`config.mk`:
```
export PLATFORM = ihp-sg13g2
export DESIGN_NAME = am2910_sequencer
export DESIGN_NICKNAME = d
export VERILOG_FILES = /design/src/rtl/am2910_pkg.sv /design/src/rtl/am2910_idecode.sv /design/src/rtl/am2910_sequencer.sv
export SDC_FILE = /design/constraint.sdc
export NUM_CORES = 1
export LEC_CHECK = 0
export ABC_AREA = 1
export BUFFER_PORTS_ARGS = -buffer_cell sg13g2_buf_2
export CORE_ASPECT_RATIO = 1.25
export CORE_UTILIZATION = 50
export DETAILED_ROUTE_END_ITERATION = 8
export HOLD_SLACK_MARGIN = 0.15
export PLACE_DENSITY = 0.76
export SYNTH_ARGS = -nofsm -noshare
export SYNTH_HDL_FRONTEND = slang
export SYNTH_SLANG_ARGS = --single-unit
```
`constraint.sdc`:
```
create_clock -name clk -period 3.1 [get_ports clk]
set_input_delay 0.775 -clock clk [delete_from_list [all_inputs] [get_ports clk]]
set_output_delay 0.775 -clock clk [all_outputs]
set_load 0.02 [all_outputs]
```
`src/rtl/am2910_pkg.sv`:
```
// -----------------------------------------------------------------------------
// am2910_pkg
// Shared definitions for the Am2910-style microprogram sequencer and the
// external micro-stack it drives:
//   opcode_e   : the sixteen microinstruction opcodes (JZ .. TWB)
//   stack_op_e : stack command encoding on stack_op (HOLD/PUSH/POP/RESET)
//   y_sel_e    : source selected onto the Y address bus
//   r_act_e    : action applied to the register/counter R at the clock edge
// -----------------------------------------------------------------------------
package am2910_pkg;

    typedef enum logic [3:0] {
        OP_JZ   = 4'd0,
        OP_CJS  = 4'd1,
        OP_JMAP = 4'd2,
        OP_CJP  = 4'd3,
        OP_PUSH = 4'd4,
        OP_JSRP = 4'd5,
        OP_CJV  = 4'd6,
        OP_JRP  = 4'd7,
        OP_RFCT = 4'd8,
        OP_RPCT = 4'd9,
        OP_CRTN = 4'd10,
        OP_CJPP = 4'd11,
        OP_LDCT = 4'd12,
        OP_LOOP = 4'd13,
        OP_CONT = 4'd14,
        OP_TWB  = 4'd15
    } opcode_e;

    typedef enum logic [1:0] {
        STACK_HOLD  = 2'b00,
        STACK_PUSH  = 2'b01,
        STACK_POP   = 2'b10,
        STACK_RESET = 2'b11
    } stack_op_e;

    typedef enum logic [2:0] {
        Y_ZERO = 3'd0,
        Y_D    = 3'd1,
        Y_UPC  = 3'd2,
        Y_R    = 3'd3,
        Y_F    = 3'd4
    } y_sel_e;

    typedef enum logic [1:0] {
        R_HOLD = 2'd0,
        R_LOAD = 2'd1,
        R_DEC  = 2'd2
    } r_act_e;

endpackage

```
`src/rtl/am2910_idecode.sv`:
```
// -----------------------------------------------------------------------------
// am2910_idecode
// Purely combinational instruction decoder for the sequencer. Given the
// opcode, the resolved condition and the R-is-zero flag it selects the Y
// source, the stack command, the R action and the three source strobes.
// Ports:
//   i       in  [3:0]  opcode
//   pass    in         condition passes (ccen_n | ~cc_n)
//   rz      in         register/counter R equals zero (pre-edge value)
//   y_sel   out        Y source select
//   stack_op out       stack command
//   r_act   out        R action
//   pl_n, map_n, vect_n out  source-enable strobes, exactly one low
// -----------------------------------------------------------------------------
module am2910_idecode
    import am2910_pkg::*;
(
    input  logic [3:0] i,
    input  logic       pass,
    input  logic       rz,
    output y_sel_e     y_sel,
    output stack_op_e  stack_op,
    output r_act_e     r_act,
    output logic       pl_n,
    output logic       map_n,
    output logic       vect_n
);

    always_comb begin
        // NOTE: every output gets a default before the case so no path can
        // leave one unassigned, which would otherwise infer a latch.
        y_sel    = Y_UPC;
        stack_op = STACK_HOLD;
        r_act    = R_HOLD;
        pl_n     = 1'b0;
        map_n    = 1'b1;
        vect_n   = 1'b1;

        case (opcode_e'(i))
            OP_JZ: begin
                y_sel    = Y_ZERO;
                stack_op = STACK_RESET;
            end
            OP_CJS: begin
                if (pass) begin
                    y_sel    = Y_D;
                    stack_op = STACK_PUSH;
                end
            end
            OP_JMAP: begin
                y_sel = Y_D;
                pl_n  = 1'b1;
                map_n = 1'b0;
            end
            OP_CJP: begin
                if (pass) y_sel = Y_D;
            end
            OP_PUSH: begin
                stack_op = STACK_PUSH;
                if (pass) r_act = R_LOAD;
            end
            OP_JSRP: begin
                stack_op = STACK_PUSH;
                y_sel    = pass ? Y_D : Y_R;
            end
            OP_CJV: begin
                if (pass) y_sel = Y_D;
                pl_n   = 1'b1;
                vect_n = 1'b0;
            end
            OP_JRP: begin
                y_sel = pass ? Y_D : Y_R;
            end
            OP_RFCT: begin
                if (!rz) begin
                    y_sel = Y_F;
                    r_act = R_DEC;
                end else begin
                    stack_op = STACK_POP;
                end
            end
            OP_RPCT: begin
                if (!rz) begin
                    y_sel = Y_D;
                    r_act = R_DEC;
                end
            end
            OP_CRTN: begin
                if (pass) begin
                    y_sel    = Y_F;
                    stack_op = STACK_POP;
                end
            end
            OP_CJPP: begin
                if (pass) begin
                    y_sel    = Y_D;
                    stack_op = STACK_POP;
                end
            end
            OP_LDCT: begin
                r_act = R_LOAD;
            end
            OP_LOOP: begin
                if (pass) stack_op = STACK_POP;
                else      y_sel    = Y_F;
            end
            OP_CONT: begin
                y_sel = Y_UPC;
            end
            OP_TWB: begin
                // Three-way branch: pass exits the loop, otherwise keep
                // looping to F while counting R down, and fall out to D
                // once R is exhausted.
                if (pass) begin
                    stack_op = STACK_POP;
                end else if (!rz) begin
                    y_sel = Y_F;
                    r_act = R_DEC;
                end else begin
                    y_sel    = Y_D;
                    stack_op = STACK_POP;
                end
            end
            default: begin
                y_sel = Y_UPC;
            end
        endcase
    end

endmodule

```
`src/rtl/am2910_sequencer.sv`:
```
// -----------------------------------------------------------------------------
// am2910_sequencer
// Am2910-style microprogram sequencer. Holds the microprogram counter (uPC)
// and the register/counter R, drives the next microaddress Y combinationally
// and commands an external stack.
// Optional feature: define AM2910_RLD_EN to add the rld_n port, which forces
// R <= D on any cycle regardless of opcode.
// Ports:
//   clk          in          rising-edge clock
//   rst          in          synchronous active-high reset
//   i            in  [3:0]   opcode
//   cc_n         in          condition code, low = true
//   ccen_n       in          condition enable, high forces pass
//   ci           in          carry-in to the uPC incrementer
//   rld_n        in          R load override, active low (AM2910_RLD_EN only)
//   d            in  [AW-1:0] direct branch / load data
//   y            out [AW-1:0] next microaddress
//   pl_n, map_n, vect_n out  source-enable strobes
//   stack_op     out [1:0]   stack command
//   stack_din    out [AW-1:0] push data (uPC)
//   stack_dout   in  [AW-1:0] top of stack F
//   stack_full_n in          stack full flag
//   full_n       out         stack full flag, passed through
// -----------------------------------------------------------------------------
module am2910_sequencer
    import am2910_pkg::*;
#(
    parameter int AW = 12
) (
    input  logic          clk,
    input  logic          rst,
    input  logic [3:0]    i,
    input  logic          cc_n,
    input  logic          ccen_n,
    input  logic          ci,
`ifdef AM2910_RLD_EN
    input  logic          rld_n,
`endif
    input  logic [AW-1:0] d,
    output logic [AW-1:0] y,
    output logic          pl_n,
    output logic          map_n,
    output logic          vect_n,
    output logic [1:0]    stack_op,
    output logic [AW-1:0] stack_din,
    input  logic [AW-1:0] stack_dout,
    input  logic          stack_full_n,
    output logic          full_n
);

    logic [AW-1:0] upc;
    logic [AW-1:0] r;

    logic      pass;
    logic      rz;
    y_sel_e    dec_y_sel;
    stack_op_e dec_stack_op;
    r_act_e    dec_r_act;
    logic      dec_pl_n;
    logic      dec_map_n;
    logic      dec_vect_n;

    assign pass = ccen_n | ~cc_n;
    assign rz   = (r == '0);

    am2910_idecode u_idecode (
        .i        (i),
        .pass     (pass),
        .rz       (rz),
        .y_sel    (dec_y_sel),
        .stack_op (dec_stack_op),
        .r_act    (dec_r_act),
        .pl_n     (dec_pl_n),
        .map_n    (dec_map_n),
        .vect_n   (dec_vect_n)
    );

    // Reset overrides the decoded outputs in the same cycle, not just at
    // the clock edge, so the stack sees RESET while rst is high.
    always_comb begin
        y = '0;
        if (!rst) begin
            case (dec_y_sel)
                Y_ZERO:  y = '0;
                Y_D:     y = d;
                Y_UPC:   y = upc;
                Y_R:     y = r;
                Y_F:     y = stack_dout;
                default: y = '0;
            endcase
        end
    end

    assign stack_op  = rst ? STACK_RESET : dec_stack_op;
    assign pl_n      = rst ? 1'b1 : dec_pl_n;
    assign map_n     = rst ? 1'b1 : dec_map_n;
    assign vect_n    = rst ? 1'b1 : dec_vect_n;
    assign stack_din = upc;
    assign full_n    = stack_full_n;

    // NOTE: registers update with non-blocking assignments so every
    // always_ff reads the pre-edge values of upc and r.
    always_ff @(posedge clk) begin
        // NOTE: only these two architectural registers are reset; the
        // decode path is combinational and needs no state clearing.
        if (rst) begin
            upc <= '0;
            r   <= '0;
        end else begin
            // Incrementer wraps modulo 2^AW.
            upc <= y + {{(AW-1){1'b0}}, ci};
`ifdef AM2910_RLD_EN
            if (!rld_n) begin
                r <= d;
            end else
`endif
            begin
                case (dec_r_act)
                    R_LOAD:  r <= d;
                    R_DEC:   r <= r - AW'(1);
                    default: r <= r;
                endcase
            end
        end
    end

endmodule

```
==> summary.md <==
| Metric | Value |
|---|---|
| Syn Area/Cell | `12.2 µm²` |
| Sequential-to-total area share from yosys stat | `between 30 and 40%` |
| Largest net degree at the start of global routing | `9` |
| Per-cell routed wire length | `just over 20 µm` |
| Clock latency on the worst-skew pair | `0.19 ns` |
| Number of cells on the critical path | `14` |
| Initial antenna violation count | `0` |
| Die X | `around 110 µm` |
| Slew @ Worst Pin | `~0.31 ns` |
| Post-route setup TNS | `0 ns` |
| Relative slew slack | `between 80% and 90%` |
| PD cells | `roughly 190 mW/mm²` |
| Worst Path Required | `roughly 2.3 ns` |
| Hold Vio Cnt, Final | `0` |
| Status | `finished, final reports clean` |
| R2r worst-path depth | `14` |
| GPL Wtd Cong | `around 0.50` |
| Startpoint types | `primary input` |
| Cell area after synthesis | `0.00343 mm²` |
| Share of cells above drive strength 1 | `24.0%` |
| Power, Total | `just over 0.8 mW` |
| Die Ht | `128 µm` |
| Hold Path Stages | `2` |
| Post-Syn Instances | `280` |
| Top cell by count, worst path | `buf_2` |
| # IOs | `64` |
| Well tap count | `0` |
| Synth Register Bits | `24` |
| Synth warnings | `1` |
| Post-layout minimum cycle time | `between 2 and 3 ns` |
| Worst path cell trace | `buf_2, buf_1, a21oi_1, o21ai_1, nand2_1, a21oi_1, nand3_1, nor2_2, buf_2, nand2_1, nand3_1, inv_1, nor2_1, buf_2` |
| CTS tree | `built` |
| ANT cells | `0` |
| Clock root cell | `buf_4` |
| Hold crit path type | `flip-flop to flip-flop` |
| Drt first pass iters | `4` |
| Nets | `approximately 420` |
| Global route total overflow | `0` |
| Final Max Tran Viols | `0` |
| Largest delay share family, worst path | `simple AND/OR/NAND/NOR gates` |
| Hold_buf cts | `0` |
| Synth Flop Type | `dfrbpq_1` |
| Clock slew at reported path FFs | `~0.05 ns` |
| Vias | `around 2100` |
| Final ANT Viol Nets | `0` |
| Post-DR vias/cell | `5.59` |
| Buf/Inv on CP | `5` |
| Final period utilization | `a little over nine tenths` |
| Number of global-route vias before repair | `2135` |
| Max Root-Sink Buffers | `2` |
| Routed wire length | `about 7.9 mm` |
| Rows | `24` |
| Number of port buffers | `61` |
| Remaining DRCs | `0` |
| Final Skew | `roughly 0.003 ns` |
| Post-synth top area cell | `dfrbpq_1` |
| Final worst slack | `around 0.15 ns` |
| Total CTS buffers | `5` |
| Worst Path Arrival | `approximately 2.2 ns` |
| Area share of the largest cell type after synthesis | `roughly a third` |
| DP HPWL | `6.66 mm` |
| Final setup viols | `0` |
| Crit Path Category | `primary input to output pin` |
| GRT Total Usage | `under 10%` |
| Leakage | `approximately 160 nW` |
| FMAX | `~0.34 GHz` |
| Pins over their fanout limit | `0` |
| Starting Density | `between 50% and 60%` |
| Fillers | `408` |
| Wire length of the first global-routing pass | `12.6 mm` |
| Worst vdd ir | `~0.009 V` |
| Library cells used by synthesis | `30` |
| Max incr delay on CP | `~0.18 ns` |
| CTS sink cnt | `24` |
| Crit path max fanout | `8` |
| Synth area leaders | `dfrbpq_1 34%, nand2_1 8.7%, nor2_1 7.0%` |
| Area grow syn2layout | `25.4%` |
| Worst slack at placement | `around 0.035 ns` |
| DIE AREA | `between 0.01 and 0.015 mm²` |
| Worst Setup End Kind | `output pin` |
| MaxCap Viol Count | `0` |
| CP max stage cell | `nand3_1` |
| Starting DRC count in detailed routing | `about 140` |
| Core area | `between 0.006 and 0.007 mm²` |
| H-Tree Depth | `2` |
[power by group]
part           switching [mW]  internal [mW]
Combinational           0.135         0.0844
Sequential             0.0126          0.455
Clock                  0.0697         0.0596
[path summary, 6_finish.rpt]
check	from	endpoint	slack, ns
setup / recovery	i[0]	y[8]	0.15
hold / removal	r[11]	r[11]	0.31
setup reg to reg	r[0]	stack_din[10]	0.68
hold reg to reg	r[11]	r[11]	0.31
[cell families (layout without fill, tap and decap cells)]
logic type	after synthesis	after routing	share of synthesized area (%)
AOI/OAI and AO/OA	58	58	17.0
xor gates and xnor gates	8	8	3.39
buffers and inverters	43	119	7.99
DFF	24	24	34.3
muxes	1	1	0.529
other	1	24	0.212
and+or+nand+nor	145	145	36.6
[layout make-up]
type	count	area, µm²	share of cell area (%)
inverters	35	200	4.65
multi-input cells	212	1980	46.1
flip-flops and latches	24	1180	27.4
repair buffers	79	693	16.1
clock buffers	5	72.6	1.69
tie cells	24	174	4.05
[Yosys cell counts, types with 2 or more instances]
library cell / number
nand2_1: 41
inv_1: 31
nor3_1: 6
a221oi_1: 4
xnor2_1: 5
nor3_2: 3
inv_2: 4
nand2_2: 5
nor2b_1: 6
xor2_1: 3
nand3_1: 25
nand4_1: 8
and2_1: 4
nand2b_1: 7
a21oi_1: 23
nor2_1: 33
o21ai_1: 16
nor2_2: 4
a22oi_1: 12
a21o_1: 2
buf_1: 6
dfrbpq_1: 24
[through the flow]
stage	instances	hold WS (ns)	utilization, %	instance area [µm²]
after floorplan	303	0.280	-	3590
after global placement	373	0.294	63.0	4200
after detailed placement	373	0.303	63.0	4200
after CTS	378	0.317	64.1	4270
after global routing	379	0.341	64.5	4300
final	379	0.314	64.5	4300
[state kept, by name, summed over array words and instances (netlist names)]
name       cells
r             12
stack_din     12
[layer usage]
| layer | routed length [µm] | vias up | track usage [%] |
|---|---|---|---|
| Metal5 | 0 | - | 0 |
| Metal4 | 359 | 0 | 0 |
| Metal3 | 3000 | 56 | 11.1 |
| Metal2 | 4490 | 928 | 22.4 |
| Metal1 | - | 1133 | - |
[worst register-to-register path, stage by stage, from the launching register on]
cell	delay, ns
dfrbpq_1	0.22
nor2_2	0.12
nand2_2	0.10
nor3_1	0.23
nand4_1	0.20
nand3_1	0.14
buf_1	0.11
nand3_1	0.08
nand3_1	0.08
nand3_1	0.14
nor3_2	0.16
nand4_1	0.31
nor4_2	0.22
nand2_1	0.10
xnor2_1	0.10
[cell usage in the layout (no fill, tap or decap)]
master / count
a22oi_1: 12
xor2_1: 3
nor4_2: 1
a21oi_2: 1
a21o_1: 2
nand3_1: 25
tiehi: 24
o21ai_1: 16
nand2_1: 39
inv_2: 5
nor3_2: 3
nand2_2: 7
xnor2_1: 5
dfrbpq_1: 24
and2_1: 4
buf_2: 62
buf_1: 16
nand3b_1: 1
nor3_1: 6
a21oi_1: 23
nor2b_1: 6
a221oi_1: 4
nand4_1: 8
nand2b_1: 7
nor2b_2: 1
buf_4: 6
nor2_1: 32
inv_1: 30
nor2_2: 5
mux2_1: 1
[timing repair]
item | in CTS | in global routing
resized for setup | 0 | 6
setup buffers | 0 | 1
endpoints found under the setup margin | 0 | 9
(Power assumes the default switching activity.)
